<file path="src/rtl/dmem_ctrl_if.sv">
`default_nettype none
// ============================================================================
// Module      : dmem_ctrl_if
// Description : Request/response and memory-side bundle for dmem_ctrl.
//               slave  = controller view, master = requesters + memory view.
// Revision    : 1.0 - initial release
// ============================================================================
interface dmem_ctrl_if #(
    parameter int ADDR_WIDTH = 10,
    parameter int DATA_WIDTH = 32
);
    // Requester side, port n packed at index n
    logic [1:0]              req;
    logic [1:0]              gnt;
    logic [1:0]              p_we;
    logic [3:0]              p_size;
    logic [1:0]              p_unsigned;
    logic [2*ADDR_WIDTH-1:0] p_addr;
    logic [2*DATA_WIDTH-1:0] p_wdata;

    // Response side
    logic                    rsp_valid;
    logic                    rsp_id;
    logic                    rsp_err;
    logic [DATA_WIDTH-1:0]   rsp_rdata;
    logic                    busy;

    // Data-memory side
    logic                    mem_wr_en;
    logic [ADDR_WIDTH-1:0]   mem_addr;
    logic [DATA_WIDTH-1:0]   mem_wr_data;
    logic [DATA_WIDTH-1:0]   mem_rd_data;

    modport slave (
        input  req, p_we, p_size, p_unsigned, p_addr, p_wdata, mem_rd_data,
        output gnt, rsp_valid, rsp_id, rsp_err, rsp_rdata, busy,
               mem_wr_en, mem_addr, mem_wr_data
    );

    modport master (
        output req, p_we, p_size, p_unsigned, p_addr, p_wdata, mem_rd_data,
        input  gnt, rsp_valid, rsp_id, rsp_err, rsp_rdata, busy,
               mem_wr_en, mem_addr, mem_wr_data
    );
endinterface
`default_nettype wire

</file>
<file path="src/rtl/dmem_ctrl.sv">
`default_nettype none
// ============================================================================
// Module      : dmem_ctrl
// Description : Two-port arbiter and access sequencer for the byte-addressed,
//               word-wide data memory. Byte/half/word loads and stores become
//               aligned word accesses; sub-word stores use read-modify-write.
//               Load data is returned sign- or zero-extended.
// Options     : DMEM_CTRL_FIXED_PRIO_EN - port 0 always wins simultaneous
//               requests (default: round-robin).
// Revision    : 1.0 - initial release
// ============================================================================
module dmem_ctrl #(
    parameter int ADDR_WIDTH = 10,
    parameter int DATA_WIDTH = 32,
    parameter int DEPTH      = 1024
) (
    input  wire logic   clk,
    input  wire logic   reset,
    dmem_ctrl_if.slave  bus
);

    localparam logic [31:0] c_depth = 32'(DEPTH);
    localparam logic [1:0]  c_byte  = 2'b00;
    localparam logic [1:0]  c_half  = 2'b01;
    localparam logic [1:0]  c_word  = 2'b10;
    localparam logic [1:0]  c_bad   = 2'b11;

    typedef enum logic [1:0] {
        S_IDLE   = 2'd0,
        S_ACCESS = 2'd1,
        S_MERGE  = 2'd2,
        S_DONE   = 2'd3
    } state_t;

    state_t                  r_state;
    state_t                  w_state_nxt;

    // Latched transaction
    logic                    r_we;
    logic [1:0]              r_size;
    logic                    r_unsigned;
    logic [ADDR_WIDTH-1:0]   r_addr;
    logic [DATA_WIDTH-1:0]   r_wdata;
    logic                    r_id;
    logic                    r_err;
    logic [DATA_WIDTH-1:0]   r_word;
    logic [ADDR_WIDTH-1:0]   r_mem_addr;

    // Winner selection and its request fields
    logic                    w_win;
    logic                    w_sel_we;
    logic [1:0]              w_sel_size;
    logic                    w_sel_unsigned;
    logic [ADDR_WIDTH-1:0]   w_sel_addr;
    logic [DATA_WIDTH-1:0]   w_sel_wdata;
    logic                    w_sel_err;
    logic                    w_accept;

    logic [1:0]              w_gnt;
    logic                    w_mem_wr_en;
    logic [DATA_WIDTH-1:0]   w_mem_wr_data;
    logic [DATA_WIDTH-1:0]   w_merged;
    logic [7:0]              w_lane8;
    logic [15:0]             w_lane16;
    logic [DATA_WIDTH-1:0]   w_load;

`ifdef DMEM_CTRL_FIXED_PRIO_EN
    // Port 0 wins whenever it requests
    always_comb begin
        w_win = ~bus.req[0];
    end
`else
    logic                    r_last;

    // Round-robin: on a tie the port not granted last wins
    always_comb begin
        w_win = bus.req[1];
        if (bus.req == 2'b11) begin
            w_win = ~r_last;
        end
    end

    // Last-grant pointer; reset to 1 so port 0 wins the first tie
    always_ff @(posedge clk) begin
        if (reset) begin
            r_last <= 1'b1;
        end else if (w_accept) begin
            r_last <= w_win;
        end
    end
`endif

    // Mux the winning port's fields and check legality before acceptance
    always_comb begin
        w_sel_we       = w_win ? bus.p_we[1]       : bus.p_we[0];
        w_sel_size     = w_win ? bus.p_size[3:2]   : bus.p_size[1:0];
        w_sel_unsigned = w_win ? bus.p_unsigned[1] : bus.p_unsigned[0];
        w_sel_addr     = w_win ? bus.p_addr[2*ADDR_WIDTH-1:ADDR_WIDTH]
                               : bus.p_addr[ADDR_WIDTH-1:0];
        w_sel_wdata    = w_win ? bus.p_wdata[2*DATA_WIDTH-1:DATA_WIDTH]
                               : bus.p_wdata[DATA_WIDTH-1:0];
        w_sel_err      = (w_sel_size == c_bad)
                       || ((w_sel_size == c_half) && w_sel_addr[0])
                       || ((w_sel_size == c_word) && (w_sel_addr[1:0] != 2'b00))
                       || ({{(32-ADDR_WIDTH){1'b0}}, w_sel_addr} >= c_depth);
        w_accept       = (r_state == S_IDLE) && (|bus.req) && !reset;
    end

    // State register
    always_ff @(posedge clk) begin
        if (reset) begin
            r_state <= S_IDLE;
        end else begin
            r_state <= w_state_nxt;
        end
    end

    // Next state, grant and memory write strobes; reset forces all quiet
    always_comb begin
        w_state_nxt   = r_state;
        w_gnt         = 2'b00;
        w_mem_wr_en   = 1'b0;
        w_mem_wr_data = '0;
        case (r_state)
            S_IDLE: begin
                if (|bus.req) begin
                    w_gnt       = w_win ? 2'b10 : 2'b01;
                    w_state_nxt = w_sel_err ? S_DONE : S_ACCESS;
                end
            end
            S_ACCESS: begin
                if (r_we && (r_size == c_word)) begin
                    w_mem_wr_en   = 1'b1;
                    w_mem_wr_data = r_wdata;
                    w_state_nxt   = S_DONE;
                end else if (r_we) begin
                    w_state_nxt   = S_MERGE;
                end else begin
                    w_state_nxt   = S_DONE;
                end
            end
            S_MERGE: begin
                w_mem_wr_en   = 1'b1;
                w_mem_wr_data = w_merged;
                w_state_nxt   = S_DONE;
            end
            S_DONE: begin
                w_state_nxt = S_IDLE;
            end
            default: begin
                w_state_nxt = S_IDLE;
            end
        endcase
        if (reset) begin
            w_gnt         = 2'b00;
            w_mem_wr_en   = 1'b0;
            w_mem_wr_data = '0;
        end
    end

    // Latch the accepted request and capture memory read data after ACCESS
    always_ff @(posedge clk) begin
        if (reset) begin
            r_we       <= 1'b0;
            r_size     <= 2'b00;
            r_unsigned <= 1'b0;
            r_addr     <= '0;
            r_wdata    <= '0;
            r_id       <= 1'b0;
            r_err      <= 1'b0;
            r_word     <= '0;
            r_mem_addr <= '0;
        end else begin
            if (w_accept) begin
                r_we       <= w_sel_we;
                r_size     <= w_sel_size;
                r_unsigned <= w_sel_unsigned;
                r_addr     <= w_sel_addr;
                r_wdata    <= w_sel_wdata;
                r_id       <= w_win;
                r_err      <= w_sel_err;
                if (!w_sel_err) begin
                    r_mem_addr <= {w_sel_addr[ADDR_WIDTH-1:2], 2'b00};
                end
            end
            if ((r_state == S_ACCESS) && !(r_we && (r_size == c_word))) begin
                r_word <= bus.mem_rd_data;
            end
        end
    end

    // Replace the addressed byte or half lane of the captured word
    always_comb begin
        w_merged = r_word;
        if (r_size == c_byte) begin
            case (r_addr[1:0])
                2'b00:   w_merged = {r_word[31:8],  r_wdata[7:0]};
                2'b01:   w_merged = {r_word[31:16], r_wdata[7:0], r_word[7:0]};
                2'b10:   w_merged = {r_word[31:24], r_wdata[7:0], r_word[15:0]};
                default: w_merged = {r_wdata[7:0],  r_word[23:0]};
            endcase
        end else if (r_size == c_half) begin
            w_merged = r_addr[1] ? {r_wdata[15:0], r_word[15:0]}
                                 : {r_word[31:16], r_wdata[15:0]};
        end
    end

    // Little-endian lane select and sign/zero extension of load data
    always_comb begin
        case (r_addr[1:0])
            2'b00:   w_lane8 = r_word[7:0];
            2'b01:   w_lane8 = r_word[15:8];
            2'b10:   w_lane8 = r_word[23:16];
            default: w_lane8 = r_word[31:24];
        endcase
        w_lane16 = r_addr[1] ? r_word[31:16] : r_word[15:0];
        case (r_size)
            c_byte:  w_load = r_unsigned ? {24'h0, w_lane8}
                                         : {{24{w_lane8[7]}}, w_lane8};
            c_half:  w_load = r_unsigned ? {16'h0, w_lane16}
                                         : {{16{w_lane16[15]}}, w_lane16};
            default: w_load = r_word;
        endcase
    end

    assign bus.gnt         = w_gnt;
    assign bus.mem_wr_en   = w_mem_wr_en;
    assign bus.mem_wr_data = w_mem_wr_data;
    assign bus.mem_addr    = r_mem_addr;
    assign bus.busy        = (r_state != S_IDLE) && !reset;
    assign bus.rsp_valid   = (r_state == S_DONE) && !reset;
    assign bus.rsp_id      = bus.rsp_valid && r_id;
    assign bus.rsp_err     = bus.rsp_valid && r_err;
    assign bus.rsp_rdata   = (bus.rsp_valid && !r_we && !r_err) ? w_load : '0;

endmodule
`default_nettype wire
</file>
<file path="src/flat_wrapper.sv">
// flat-port wrapper written by rule: the top's interface ports become plain ports
module dmem_ctrl_flat 
#(
    parameter int ADDR_WIDTH = 10,
    parameter int DATA_WIDTH = 32,
    parameter int DEPTH      = 1024
)
  (clk, reset, bus_req, bus_p_we, bus_p_size, bus_p_unsigned, bus_p_addr, bus_p_wdata, bus_mem_rd_data, bus_gnt, bus_rsp_valid, bus_rsp_id, bus_rsp_err, bus_rsp_rdata, bus_busy, bus_mem_wr_en, bus_mem_addr, bus_mem_wr_data);
  dmem_ctrl_if #(.ADDR_WIDTH(ADDR_WIDTH), .DATA_WIDTH(DATA_WIDTH)) bus_i ();
  input  wire logic clk;
  input  wire logic reset;
  input wire logic [$bits(bus_i.req)-1:0] bus_req;
  input wire logic [$bits(bus_i.p_we)-1:0] bus_p_we;
  input wire logic [$bits(bus_i.p_size)-1:0] bus_p_size;
  input wire logic [$bits(bus_i.p_unsigned)-1:0] bus_p_unsigned;
  input wire logic [$bits(bus_i.p_addr)-1:0] bus_p_addr;
  input wire logic [$bits(bus_i.p_wdata)-1:0] bus_p_wdata;
  input wire logic [$bits(bus_i.mem_rd_data)-1:0] bus_mem_rd_data;
  output wire logic [$bits(bus_i.gnt)-1:0] bus_gnt;
  output wire logic [$bits(bus_i.rsp_valid)-1:0] bus_rsp_valid;
  output wire logic [$bits(bus_i.rsp_id)-1:0] bus_rsp_id;
  output wire logic [$bits(bus_i.rsp_err)-1:0] bus_rsp_err;
  output wire logic [$bits(bus_i.rsp_rdata)-1:0] bus_rsp_rdata;
  output wire logic [$bits(bus_i.busy)-1:0] bus_busy;
  output wire logic [$bits(bus_i.mem_wr_en)-1:0] bus_mem_wr_en;
  output wire logic [$bits(bus_i.mem_addr)-1:0] bus_mem_addr;
  output wire logic [$bits(bus_i.mem_wr_data)-1:0] bus_mem_wr_data;
  assign bus_i.req = bus_req;
  assign bus_i.p_we = bus_p_we;
  assign bus_i.p_size = bus_p_size;
  assign bus_i.p_unsigned = bus_p_unsigned;
  assign bus_i.p_addr = bus_p_addr;
  assign bus_i.p_wdata = bus_p_wdata;
  assign bus_i.mem_rd_data = bus_mem_rd_data;
  assign bus_gnt = bus_i.gnt;
  assign bus_rsp_valid = bus_i.rsp_valid;
  assign bus_rsp_id = bus_i.rsp_id;
  assign bus_rsp_err = bus_i.rsp_err;
  assign bus_rsp_rdata = bus_i.rsp_rdata;
  assign bus_busy = bus_i.busy;
  assign bus_mem_wr_en = bus_i.mem_wr_en;
  assign bus_mem_addr = bus_i.mem_addr;
  assign bus_mem_wr_data = bus_i.mem_wr_data;
  dmem_ctrl #(.ADDR_WIDTH(ADDR_WIDTH), .DATA_WIDTH(DATA_WIDTH), .DEPTH(DEPTH)) u_core (.clk(clk), .reset(reset), .bus(bus_i));
endmodule
</file>
<file path="config.mk">
export PLATFORM = asap7
export DESIGN_NAME = dmem_ctrl_flat
export DESIGN_NICKNAME = d
export VERILOG_FILES = /design/src/rtl/dmem_ctrl_if.sv /design/src/rtl/dmem_ctrl.sv /design/src/flat_wrapper.sv
export SDC_FILE = /design/constraint.sdc
export NUM_CORES = 1
export LEC_CHECK = 0
export BUFFER_PORTS_ARGS = -buffer_cell BUFx2_ASAP7_75t_R
export CAP_MARGIN = 20
export CORE_UTILIZATION = 53
export CORNER = TC
export DETAILED_ROUTE_END_ITERATION = 10
export PLACE_DENSITY_LB_ADDON = 0.15
export SLEW_MARGIN = 10
export SYNTH_ARGS = -nofsm -noshare
export SYNTH_HDL_FRONTEND = slang
export SYNTH_SLANG_ARGS = --single-unit
</file>
<file path="constraint.sdc">
# times in ps, capacitances in fF
create_clock -name clk -period 325 [get_ports clk]
set_input_delay 48.75 -clock clk [delete_from_list [all_inputs] [get_ports clk]]
set_output_delay 48.75 -clock clk [all_outputs]
set_load 5 [all_outputs]
</file>
* Yosys cells after proc, flatten, opt, wreduce, memory -nomap -nowiden *
Cells that the tools add are included.

word-level totals
  flip-flop bits (word level) = 83
  input bits = 128
  memories kept = 0
  memory bits (writable) = 0
  logic and storage cells = 81
  bits in latches = 0
  memory bits (read-only) = 0

cells by class
  reduce and logical (&&, ||, !) cells = 25
  $mul = 0
  div/mod/pow operators = 0
  equal/unequal tests = 12
  $lt $le $gt $ge = 0
  add/subtract/negate cells = 0
  multiplexer cells = 31
  bitwise gates (word level) = 2
  shifts and indexed selects = 0

operators with widths
  operator            number
  $mux 32             9
  $pmux 32 s2         2
  $pmux 32 s3         1
  $pmux 8 s3          1
  $mux 16             1
  $mux 2              8
  $eq 2x2->1 const B  7
  $logic_and 1x1->1   12
  $mux 10             1
  $eq 2x1->1 const B  4
  $pmux 2 s4          1
  $logic_not 2->1     3
  $mux 1              6
  $logic_not 1->1     4
  $reduce_bool 2->1   2
  $logic_or 1x1->1    2
  $ne 2x2->1 const B  1
  $not 1->1           2
  $pmux 1 s2          1
  $reduce_and 2->1    1
  $reduce_or 2->1     1

* Logic depth before layout (Yosys ltp) *
Gate-level depths: netlist of run 1.

  depth in word-level cells = 10
  mapped depth = 7
  gate-level depth less buffers = 5

* Worst setup path before layout of run 1 *
Ideal clock, no wire load.

  kind = reg-to-output
  start point = register u_core.r_size[1]
  end point = output port bus_mem_wr_data[27]
  arrival time = 257.8 ps
  path buffers = 1
  stages on the path, launching flop included = 7
  path slack = 18.5 ps
  required time = 276.2 ps
  cells stage by stage = DFFHQNx1 INVx1 BUFx2 OR4x1 OA211x2 AO21x1 AOI21x1

between the ends
  cells in the longest elaborated chain, start to end = 5
  elaborated cells between the ends (all ways) = 9
  classes of those cells = eq/ne: 2; mux: 5; reduce/logical: 2

RTL lines
  element                                       RTL line                            text
  from (decl)                                   dmem_ctrl.sv:40                     logic [1:0] r_size;
  from (signal assigned)                        dmem_ctrl.sv:176                    r_size <= w_sel_size;
  $eq 2x1->1 or $eq 2x2->1 (tied branches)      dmem_ctrl.sv:202, dmem_ctrl.sv:132
  $mux 32 or $logic_and 1x1->1 (tied branches)  dmem_ctrl.sv:202, dmem_ctrl.sv:132
  $mux 32 (on tied branches)                    dmem_ctrl.sv:195, dmem_ctrl.sv:132
  $pmux 32 s2 (*)                               dmem_ctrl.sv:124                    case (r_state)
  $mux 32 (*)                                   dmem_ctrl.sv:154                    if (reset) begin
  to (decl)                                     flat_wrapper.sv:27                  output wire logic [$bits(bus_i.mem_wr_data)-1:0] bus_mem_wr_data;

Every way passes the cells marked *; elsewhere a longest branch is shown, timed or not.

* Worst setup path in the final report of run 1 *
  start point = register u_core.r_addr[1]
  end point = output port bus_mem_wr_data[30]

between the ends
  cells in the longest elaborated chain, start to end = 5
  elaborated cells between the ends (all ways) = 9
  classes of those cells = eq/ne: 2; mux: 6; reduce/logical: 1

RTL lines
  element                                 RTL line                            text
  from (decl)                             dmem_ctrl.sv:42                     logic [ADDR_WIDTH-1:0] r_addr;
  from (signal assigned)                  dmem_ctrl.sv:178                    r_addr <= w_sel_addr;
  $eq 2x2->1 (tied with other cells)      dmem_ctrl.sv:196                    case (r_addr[1:0])
  $pmux 32 s3 or $mux 32 (tied branches)  dmem_ctrl.sv:196, dmem_ctrl.sv:202
  $mux 32 (*)                             dmem_ctrl.sv:195                    if (r_size == c_byte) begin
  $pmux 32 s2 (*)                         dmem_ctrl.sv:124
  $mux 32 (*)                             dmem_ctrl.sv:154

Marks and branches as above.

==> reports/qor.txt, run 1 <==
worst slew margin relative to its limit: 47.1%
vias post-DR: 8046
pwr dens: 8870 nW/µm²
CTS Sinks: 83
row cnt: 46
Final setup viols: 65
Ant. Diodes: 0
XOR/XNOR share of the synthesized area: 0%
M3 usage: 27.8%
Post-Syn Instances: 712
Die Wd: 14.8 µm
worst skew pair latency: 66 ps
cts bufs inserted: 9
Layout fillers: 821
top-count cell post-synth: DFFHQNx1
drt via density: 7.78
CTS tree: built
Remaining Overflow, GRT: 0
simple-gate share of the synthesized area: 25.0%
FMAX: 2600 MHz
Initial Util: 54.8%
Commonest cells post-synth: DFFHQNx1, INVx1, NAND2x1, AND2x2, OA211x2
global-route wire length before repair: 3.76 mm
CP max stage cell: DFFHQNx1
complex-gate fraction of the synthesized area: 37.1%
first-pass iteration count of the detailed router: 4
Final Cycle Share: 118%
DIE HEIGHT: 14.8 µm
slew of the pin with the lowest slew margin: 169 ps
Yosys top cell area share: 28.0%
Ys Warns: 1
CP arrival: 335 ps
Reg clk slew, reported paths: 27 ps
crit-path max FO: 7
Netlist cell types: 36
largest net degree at the start of global routing: 74
area of the multi-input gates: 54.9 µm²
M2 usage: 29.0%
Worst Hold Class: primary input to flop
flops & latches, synth: 83
Detailed Route WL: 2.58 mm
status: finished, violations left
IO Pins: 209
CP required: 276 ps
final instance area: 114 µm²
GRT Overall Usage: 13.9%
leading area contributor after synthesis: DFFHQNx1
adder-cell share of the synthesized area: 0%
initial drt markers: 185
Syn Area/Cell: 0.121 µm²
final hold vios: 0
Syn Std Cell Area: 86.3 µm²
DIE AREA: 218 µm²
GR Util M4: 5.11%
crit path capture type: output port
fin crit period: 384 ps
clock root buffer: BUFx4
Placer Congestion: 0.597
Peak VDD IR: 3.16 mV
Clock Tree Buf Depth: 2
critical path cell sequence: BUFx6f -> BUFx12f -> OR3x1 -> OA21x2 -> OA222x2 -> OAI22x1 -> AND2x2 -> BUFx6f
crit start category: flop
WL/cell: 2.50 µm
area delta synth->final: 32.5%
Leak Pwr: 126 nW
share of cells above drive strength 1: 59.1%
Register Area: 24.2 µm²
Synth async-reset ratio: 0%
final number of max-transition violations: 0
Crit Path Category: flop to output port
Synth Flop Type: DFFHQNx1
H-tree levels: 3
final worst slack: -59.2 ps
largest family of logic cells by synthesized area: compound AO/OA/AOI/OAI gates
leading post-synthesis cells by cell area: DFFHQNx1, OA211x2, AO222x2
RSZ-0062 raised after global routing: yes
DP Worst Slack: -0.413 ps
HPWL Detailed: 1.89 mm
sequential element share of the synthesized area: 28.0%
Post-DP Area: 103 µm²
core area: 158 µm²
crit-path max cell delay: 70 ps
Post-route DRC: 0
via count of the first global-routing pass: 7451
port bufs: 206
clk_skew: 3.91 ps
Maximum Capacitance Violations: 0
crit-path most repeated cell: BUFx6f
Post-layout nets: 1065
Antenna Nets Post-Route: 0
failing checks: setup timing
GR peak layer: M2
state kept, by name (all words and copies together), names as in the netlist:
register	cells
u_core.r_wdata	32
u_core.r_word	32
u_core.bus.mem_addr	8
u_core.r_addr	2
u_core.r_size	2
u_core.r_state	2
u_core.r_err	1
u_core.r_id	1
u_core.r_last	1
u_core.r_unsigned	1
u_core.r_we	1
path summary, 6_finish.rpt:
path                                from                     end  slack (ps)  depth (start not counted)
setup reg to reg        u_core.r_size[1]        u_core.r_word[0]          18                          7
hold reg to reg   u_core.bus.mem_addr[4]  u_core.bus.mem_addr[4]          62                          1
hold / removal       bus_mem_rd_data[30]       u_core.r_word[30]          11                          2
setup / recovery        u_core.r_addr[1]     bus_mem_wr_data[30]         -59                          8
what timing repair did:
action	in CTS	in global routing
setup buffers	12	9
pin swaps	29	31
resized for setup	154	58
hold buffers	0	0
gates cloned	4	4
endpoints found under the setup margin	66	66
per-stage QoR:
step	util [%]	std cells	hold WS, ps	total power (W)	TNS [ps]
floorplan	-	713	58.7	0.000656	0
global placement	65.7	989	61.2	0.000733	0
detailed placement	65.7	989	60.8	0.000737	-0.527
CTS	70.5	1021	10.2	0.000991	-3082
global route	72.6	1034	6.11	0.00104	-3980
finish	72.6	1034	10.7	0.00101	-3331
per-layer routing:
layer  wire length, µm  vias up  part of all wire (%)
M1                   -     3010                     -
M2                 846     4191                    33
M3                1250      688                    48
M4                 317      155                    12
M5                 169        2                   6.5
M6                   0        0                     0
M7                   0        -                     0
cells by family (layout without fill, tap and decap cells):
logic type	Yosys count	count (layout)
buf+inv	137	363
simple gates	242	243
other cells	1	2
compound gates	249	251
flops	83	83
cell usage in the layout, fill, tap and decap left out, types with 10 or more instances in the layout:
cell type	instances
AND2x2	59
AND3x1	13
AO21x1	34
AO222x2	34
AOI211x1	10
AOI21x1	17
BUFx2	140
BUFx3	65
BUFx6f	64
DFFHQNx1	80
INVx1	63
NAND2x1	58
NOR2x1	42
OA211x2	62
OA21x2	44
OA22x2	12
OAI22x1	14
OR2x2	15
OR3x1	28
worst max-delay path: cells and delay by family, from the launching register on:
family,cells,cell delay [ps]
buf+inv,3,74
simple gates,2,54
flops,1,70
compound gates,3,67
final cells by class:
class	count	area share [%]
sequential	83	21.2
tie	2	0.0765
clock inverter	4	0.255
clock buffer	12	1.75
multi-input combinational	494	48.0
tap	92	2.35
inverter	68	2.68
timing repair buffer	279	23.7
report_power, final:
| group | leakage [nW] | switching, W | internal [W] | total [W] |
|---|---|---|---|---|
| Clock | 3.12 | 0.000111 | 0.000129 | 0.000239 |
| Sequential | 18.7 | 0.0000427 | 0.000347 | 0.000390 |
| Combinational | 104 | 0.000191 | 0.000194 | 0.000385 |
Power figures use the tool's default switching activity.
==> run 2, diff against run 1 <==
--- a/config.mk
+++ b/config.mk
@@ -10,6 +10,7 @@
 export CORE_UTILIZATION = 53
 export CORNER = TC
 export DETAILED_ROUTE_END_ITERATION = 10
+export GPL_TIMING_DRIVEN = 1
 export PLACE_DENSITY_LB_ADDON = 0.15
 export SLEW_MARGIN = 10
 export SYNTH_ARGS = -nofsm -noshare
==> constraint.sdc (replaced) <==
# times in ps, capacitances in fF
create_clock -name clk -period 430 [get_ports clk]
set_input_delay 64.5 -clock clk [delete_from_list [all_inputs] [get_ports clk]]
set_output_delay 64.5 -clock clk [all_outputs]
set_load 5 [all_outputs]
==> run 2 against run 1 <==
The flow now finishes without violations; clock skew rose by 0.36 ps; clock power fell by 38%; design area fell by 8.6%; non-clock buffer count fell by 47; clock-buffer cell count did not move; routed wire length fell by 6.1%; combinational power fell by 36%; largest cell class unchanged.
==> reports/qor.txt, run 2 (synthesized netlist as in run 1, its figures left out) <==
DP Worst Slack: 54.0 ps (+54.4 ps)
global-route wire length before repair: 3.61 mm (-4.2%)
row cnt: 46 (unchanged)
CTS tree: built
area delta synth->final: 21.1%
Detailed Route WL: 2.43 mm (-6.1%)
CTS Sinks: 83 (unchanged)
Initial Util: 54.8% (unchanged)
core area: 158 µm² (unchanged)
CP arrival: 359 ps (+24 ps)
port bufs: 206 (unchanged)
DIE AREA: 218 µm² (unchanged)
Final setup viols: 0 (-100%)
Post-route DRC: 0 (unchanged)
initial drt markers: 278 (+50%)
via count of the first global-routing pass: 7252 (-2.7%)
DP Cell Count: 961 (-2.8%)
share of cells above drive strength 1: 55.7% (-3.5 points)
worst skew pair latency: 66 ps (about the same)
setup total negative slack: 0 ps (+3331 ps)
final number of max-transition violations: 0 (unchanged)
H-tree levels: 3 (unchanged)
IO Pins: 209 (unchanged)
final instance area: 105 µm² (-8.6%)
fin crit period: 424 ps
crit start category: flop
clk_skew: 4.27 ps (+0.362 ps)
HPWL Detailed: 1.81 mm (-4.0%)
commonest non-fill, non-tap cell in the layout: BUFx2
non-filler cells, final: 985 (-4.7%)
drt via density: 7.93 (+1.9%)
Maximum Capacitance Violations: 0 (unchanged)
top layer in use: M5
vias post-DR: 7807 (-3.0%)
Final Cycle Share: 98.6%
Worst Hold Class: primary input to flop
crit path capture type: output port
pwr dens: 6620 nW/µm² (-25%)
DIE HEIGHT: 14.8 µm (unchanged)
final worst slack: 6.05 ps (+65.2 ps)
final hold vios: 0 (unchanged)
status: completed
Crit Path Category: flop to output port
crit-path max FO: 14 (+7)
Remaining Overflow, GRT: 0 (unchanged)
slew of the pin with the lowest slew margin: 145 ps (-24.4 ps)
Post-DP Area: 100 µm² (-3.0%)
commonest non-fill, non-tap cells in the layout: BUFx2, DFFHQNx1, INVx1
RSZ-0062 raised after global routing: yes
GRT Overall Usage: 13.2% (-0.70 points)
M3 wire length: 1.15 mm (-8.2%)
cts bufs inserted: 9 (unchanged)
M2 wire length: 845 µm (-0.12%)
FMAX: 2360 MHz
Die Wd: 14.8 µm (unchanged)
Peak VDD IR: 2.17 mV (-31%)
# hold bufs at CTS: 0 (unchanged)
clock root buffer: BUFx4
worst slew margin relative to its limit: 54.8% (+7.6 points)
WL M4: 296 µm (-6.6%)
Reg clk slew, reported paths: 26 ps (about the same)
Antenna Nets Post-Route: 0 (unchanged)
CP required: 366 ps (+89 ps)
WL/cell: 2.46 µm (-1.4%)
Clock Tree Buf Depth: 2 (unchanged)
first-pass iteration count of the detailed router: 4 (unchanged)
Leak Pwr: 102 nW (-19%)
Placer Congestion: 0.594 (-0.49%)
largest net degree at the start of global routing: 69 (-6.8%)
Post-layout nets: 1017 (-4.5%)
Ant. Diodes: 0 (unchanged)
[run 2: cell types whose count changed in the layout (fill, tap and decap cells not counted), moves of 3 or more]
cell	before	now
NAND2x2	6	3
OR2x2	15	18
BUFx6f	64	17
BUFx2	140	190
BUFx3	65	21
NAND2x1	58	61
BUFx24	3	0
BUFx4f	6	3
[run 2: metal layers]
layer / up-vias / GRT usage [%]
M1: 2913 / -
M2: 4126 / 28.7
M3: 619 / 25.6
M4: 149 / 5.35
M5: 0 / 4.90
M6: 0 / 0
M7: - / 0
[run 2: power breakdown]
group	internal, W	switching [W]
Combinational	0.000116	0.000129
Clock	0.0000696	0.0000797
Sequential	0.000262	0.0000360
[run 2: layout make-up]
type,instances,area (µm²)
clock inverters,3,0.219
tie cells,2,0.0875
multi-input cells,493,54.0
repair buffers,232,18.8
clock buffers,12,1.53
flip-flops and latches,83,24.2
inverters,68,3.03
well taps,92,2.68
fillers,875,53.1
[run 2: through the flow]
step	util, %	total power, W	hold slack [ps]
after floorplan	-	0.000496	58.7
after global placement	63.7	0.000538	61.2
after CTS	65.0	0.000684	25.9
after global routing	66.3	0.000710	22.8
final	66.3	0.000693	27.3
after detailed placement	63.7	0.000541	60.3
[run 2: path summary, 6_finish.rpt]
check	depth (start not counted)	end	startpoint	slack (ps)
worst min register to register	1	u_core.bus.mem_addr[7]	u_core.bus.mem_addr[7]	62
worst min-delay path	2	u_core.r_word[4]	bus_mem_rd_data[4]	27
worst max-delay path	6	bus_rsp_rdata[12]	u_core.r_addr[0]	6
worst max register to register	6	u_core.r_word[0]	u_core.r_size[1]	122
[run 2: critical path, cell delays in order, from the launching register on]
cell and delay [ps]:
DFFHQNx1 70, INVx2 41, AO221x1 46, AOI21x1 19
NAND2x1 56, AOI21x1 24, BUFx2 33
[run 2: repair_timing]
item	in CTS	in global routing
gates cloned	1	1
pin swaps	2	13
setup buffers	0	7
endpoints found under the setup margin	51	59
resized for setup	7	52
==> run 3, diff against run 2 <==
==> constraint.sdc (replaced) <==
# times in ps, capacitances in fF
create_clock -name clk -period 430 [get_ports clk]
set_input_delay 43 -clock clk [delete_from_list [all_inputs] [get_ports clk]]
set_output_delay 43 -clock clk [all_outputs]
set_load 5 [all_outputs]
==> run 3 against run 2 <==
Worst hold slack got worse by 21 ps; fmax is 2.1% higher; sequential share of layout area increased by 0.48 points; global-route usage shrank 0.23 points; design area down 2.0%; critical path depth up 1; routed wire length down 3.7%; critical path type unchanged; critical endpoint is now bus_rsp_rdata[28]; highest routed layer unchanged.
==> reports/qor.txt, run 3 (synthesized netlist as in run 1, its figures left out) <==
status: completed
Crit Path Category: flop to output port
final hold vios: 0 (unchanged)
sequential power share: 44.1% (+1.1 points)
clk_skew: 4.47 ps (+0.201 ps)
port bufs: 206 (unchanged)
crit-path max cell delay: 61 ps (-9 ps)
RSZ-0062 raised after global routing: no
GRT Overall Usage: 13.0% (-0.23 points)
setup total negative slack: 0 ps (unchanged)
Maximum Capacitance Violations: 0 (unchanged)
CTS tree: built
Antenna Nets Post-Route: 0 (unchanged)
Util after Layout: 65.0% (-1.3 points)
Initial Util: 54.8% (unchanged)
Post-DP Area: 100 µm² (about the same)
final worst slack: 14.8 ps (+8.74 ps)
largest net degree at the start of global routing: 99 (+43%)
Remaining Overflow, GRT: 0 (unchanged)
CP arrival: 372 ps (+13 ps)
CTS Sinks: 83 (unchanged)
HPWL Detailed: 1.79 mm (-1.3%)
switching pwr: 0.000241 W (-1.5%)
Post-route DRC: 0 (unchanged)
Worst Hold Class: primary input to flop
CP required: 387 ps (+22 ps)
drt via density: 7.64 (-3.7%)
Register Area: 24.2 µm² (about the same)
DIE HEIGHT: 14.8 µm (unchanged)
Final setup viols: 0 (unchanged)
FMAX: 2410 MHz (+2.1%)
IO Pins: 209 (unchanged)
Detailed Route WL: 2.34 mm (-3.7%)
Cell Int Power: 0.000437 W (-2.4%)
DIE AREA: 218 µm² (unchanged)
pwr dens: 6620 nW/µm² (about the same)
hold_sp: bus_mem_rd_data[4]
share of cells above drive strength 1: 55.2% (-0.41 points)
DP Worst Slack: 56.9 ps (+2.92 ps)
WL/cell: 2.39 µm (-3.2%)
crit start category: flop
sw frac: 35.6% (+0.20 points)
RR Endpoint: u_core.r_word[3]
Final Cycle Share: 96.6% (-2.0 points)
area delta synth->final: 18.7%
critical path cell sequence: BUFx3 -> NOR2x2 -> AO221x1 -> AOI21x1 -> OA211x2 -> OA21x2 -> BUFx2
Leak Pwr: 96.5 nW (-5.7%)
clock root buffer: BUFx4
commonest non-fill, non-tap cell in the layout: BUFx2
Die Wd: 14.8 µm (unchanged)
final number of max-transition violations: 0 (unchanged)
Clk pwr share: 20.9% (-0.7 points)
CP max stage cell: DFFHQNx1
r2r worst-path depth: 6 (unchanged)
Placer Congestion: 0.618 (+4.1%)
Post-layout nets: 1010 (-0.69%)
crit-path max FO: 16 (+2)
row cnt: 46 (unchanged)
worst slew margin relative to its limit: 48.8% (-6.0 points)
first-pass iteration count of the detailed router: 4 (unchanged)
Worst Hold Path EP: u_core.r_word[4]
Clock Tree Buf Depth: 2 (unchanged)
crit path capture type: output port
DP Cell Count: 960 (-0.10%)
Comb pwr share: 35.0% (-0.4 points)
Min-Delay Path Depth: 2 (unchanged)
cts bufs inserted: 9 (unchanged)
Ant. Diodes: 0 (unchanged)
non-filler cells, final: 979 (-0.61%)
core area: 158 µm² (unchanged)
reg2reg start: u_core.r_size[0]
Reg clk slew, reported paths: 26 ps (about the same)
Peak VDD IR: 2.13 mV (-1.9%)
worst skew pair latency: 65 ps (about the same)
vias post-DR: 7475 (-4.3%)
flop-to-flop setup slack: 102 ps (-20 ps)
commonest non-fill, non-tap cells in the layout: BUFx2, DFFHQNx1, INVx1
final instance area: 102 µm² (-2.0%)
Layout fillers: 835 (-4.6%)
initial drt markers: 227 (-18%)
global-route wire length before repair: 3.54 mm (-1.9%)
area of the multi-input gates: 53.7 µm² (-0.59%)
H-tree levels: 3 (unchanged)
fin crit period: 415 ps (-8.74 ps)
slew of the pin with the lowest slew margin: 164 ps (+19.0 ps)
via count of the first global-routing pass: 7080 (-2.4%)
run 3: timing repair:
action / in CTS / in global routing
endpoints found under the setup margin: 25 / 11
setup buffers: 3 / 0
gates resized for setup: 2 / 2
hold buffers: 0 / 0
run 3: per-stage QoR:
step / hold WS (ps) / total power [W]
2_1_floorplan: 58.7 / 0.000496
3_3_place_gp: 61.2 / 0.000537
3_5_place_dp: 61.2 / 0.000540
4_1_cts: 4.60 / 0.000677
5_1_grt: 0.911 / 0.000696
6_report: 6.21 / 0.000678
run 3: worst max-delay path: cells and delay by family (launching register included):
kind / cells / cell delay [ps]
AOI/OAI and AO/OA: 4 / 145
DFF: 1 / 61
buffers and inverters: 2 / 67
and+or+nand+nor: 1 / 30
run 3: cell type report:
class / count / area share, %
multi-input cells: 491 / 52.4
flip-flops and latches: 83 / 23.7
repair buffers: 227 / 16.7
inverters: 68 / 2.95
well taps: 92 / 2.62
clock buffers: 13 / 1.44
clock inverters: 3 / 0.213
tie cells: 2 / 0.0854
run 3: worst max-delay path by stage:
stage / startpoint / slack, ps / cells past startpoint / to
2_1_floorplan: u_core.r_size[1] / 129 / 6 / bus_mem_wr_data[27]
3_3_place_gp: u_core.r_addr[1] / 64 / 7 / bus_mem_wr_data[7]
3_5_place_dp: u_core.r_addr[1] / 57 / 7 / bus_mem_wr_data[5]
4_1_cts: u_core.r_size[1] / 8 / 7 / bus_mem_wr_data[5]
5_1_grt: u_core.r_addr[0] / 1 / 7 / bus_rsp_rdata[23]
6_report: u_core.r_addr[0] / 15 / 7 / bus_rsp_rdata[28]
run 3: routing by layer:
metal  GRT usage (%)  routed length (µm)  vias up
M3              24.8                1070      616
M7                 0                   0        -
M1                 -                   -     2894
M4              5.02                 298      140
M2              28.8                 817     3825
M5              4.88                 150        0
M6                 0                   0        0
run 3: power groups by stage:
stage	clock network, W	logic (W)	registers, W
floorplan	0	0.000200	0.000296
global placement	0	0.000229	0.000308
detailed placement	0	0.000232	0.000308
CTS	0.000143	0.000235	0.000298
global route	0.000149	0.000247	0.000300
finish	0.000142	0.000237	0.000299
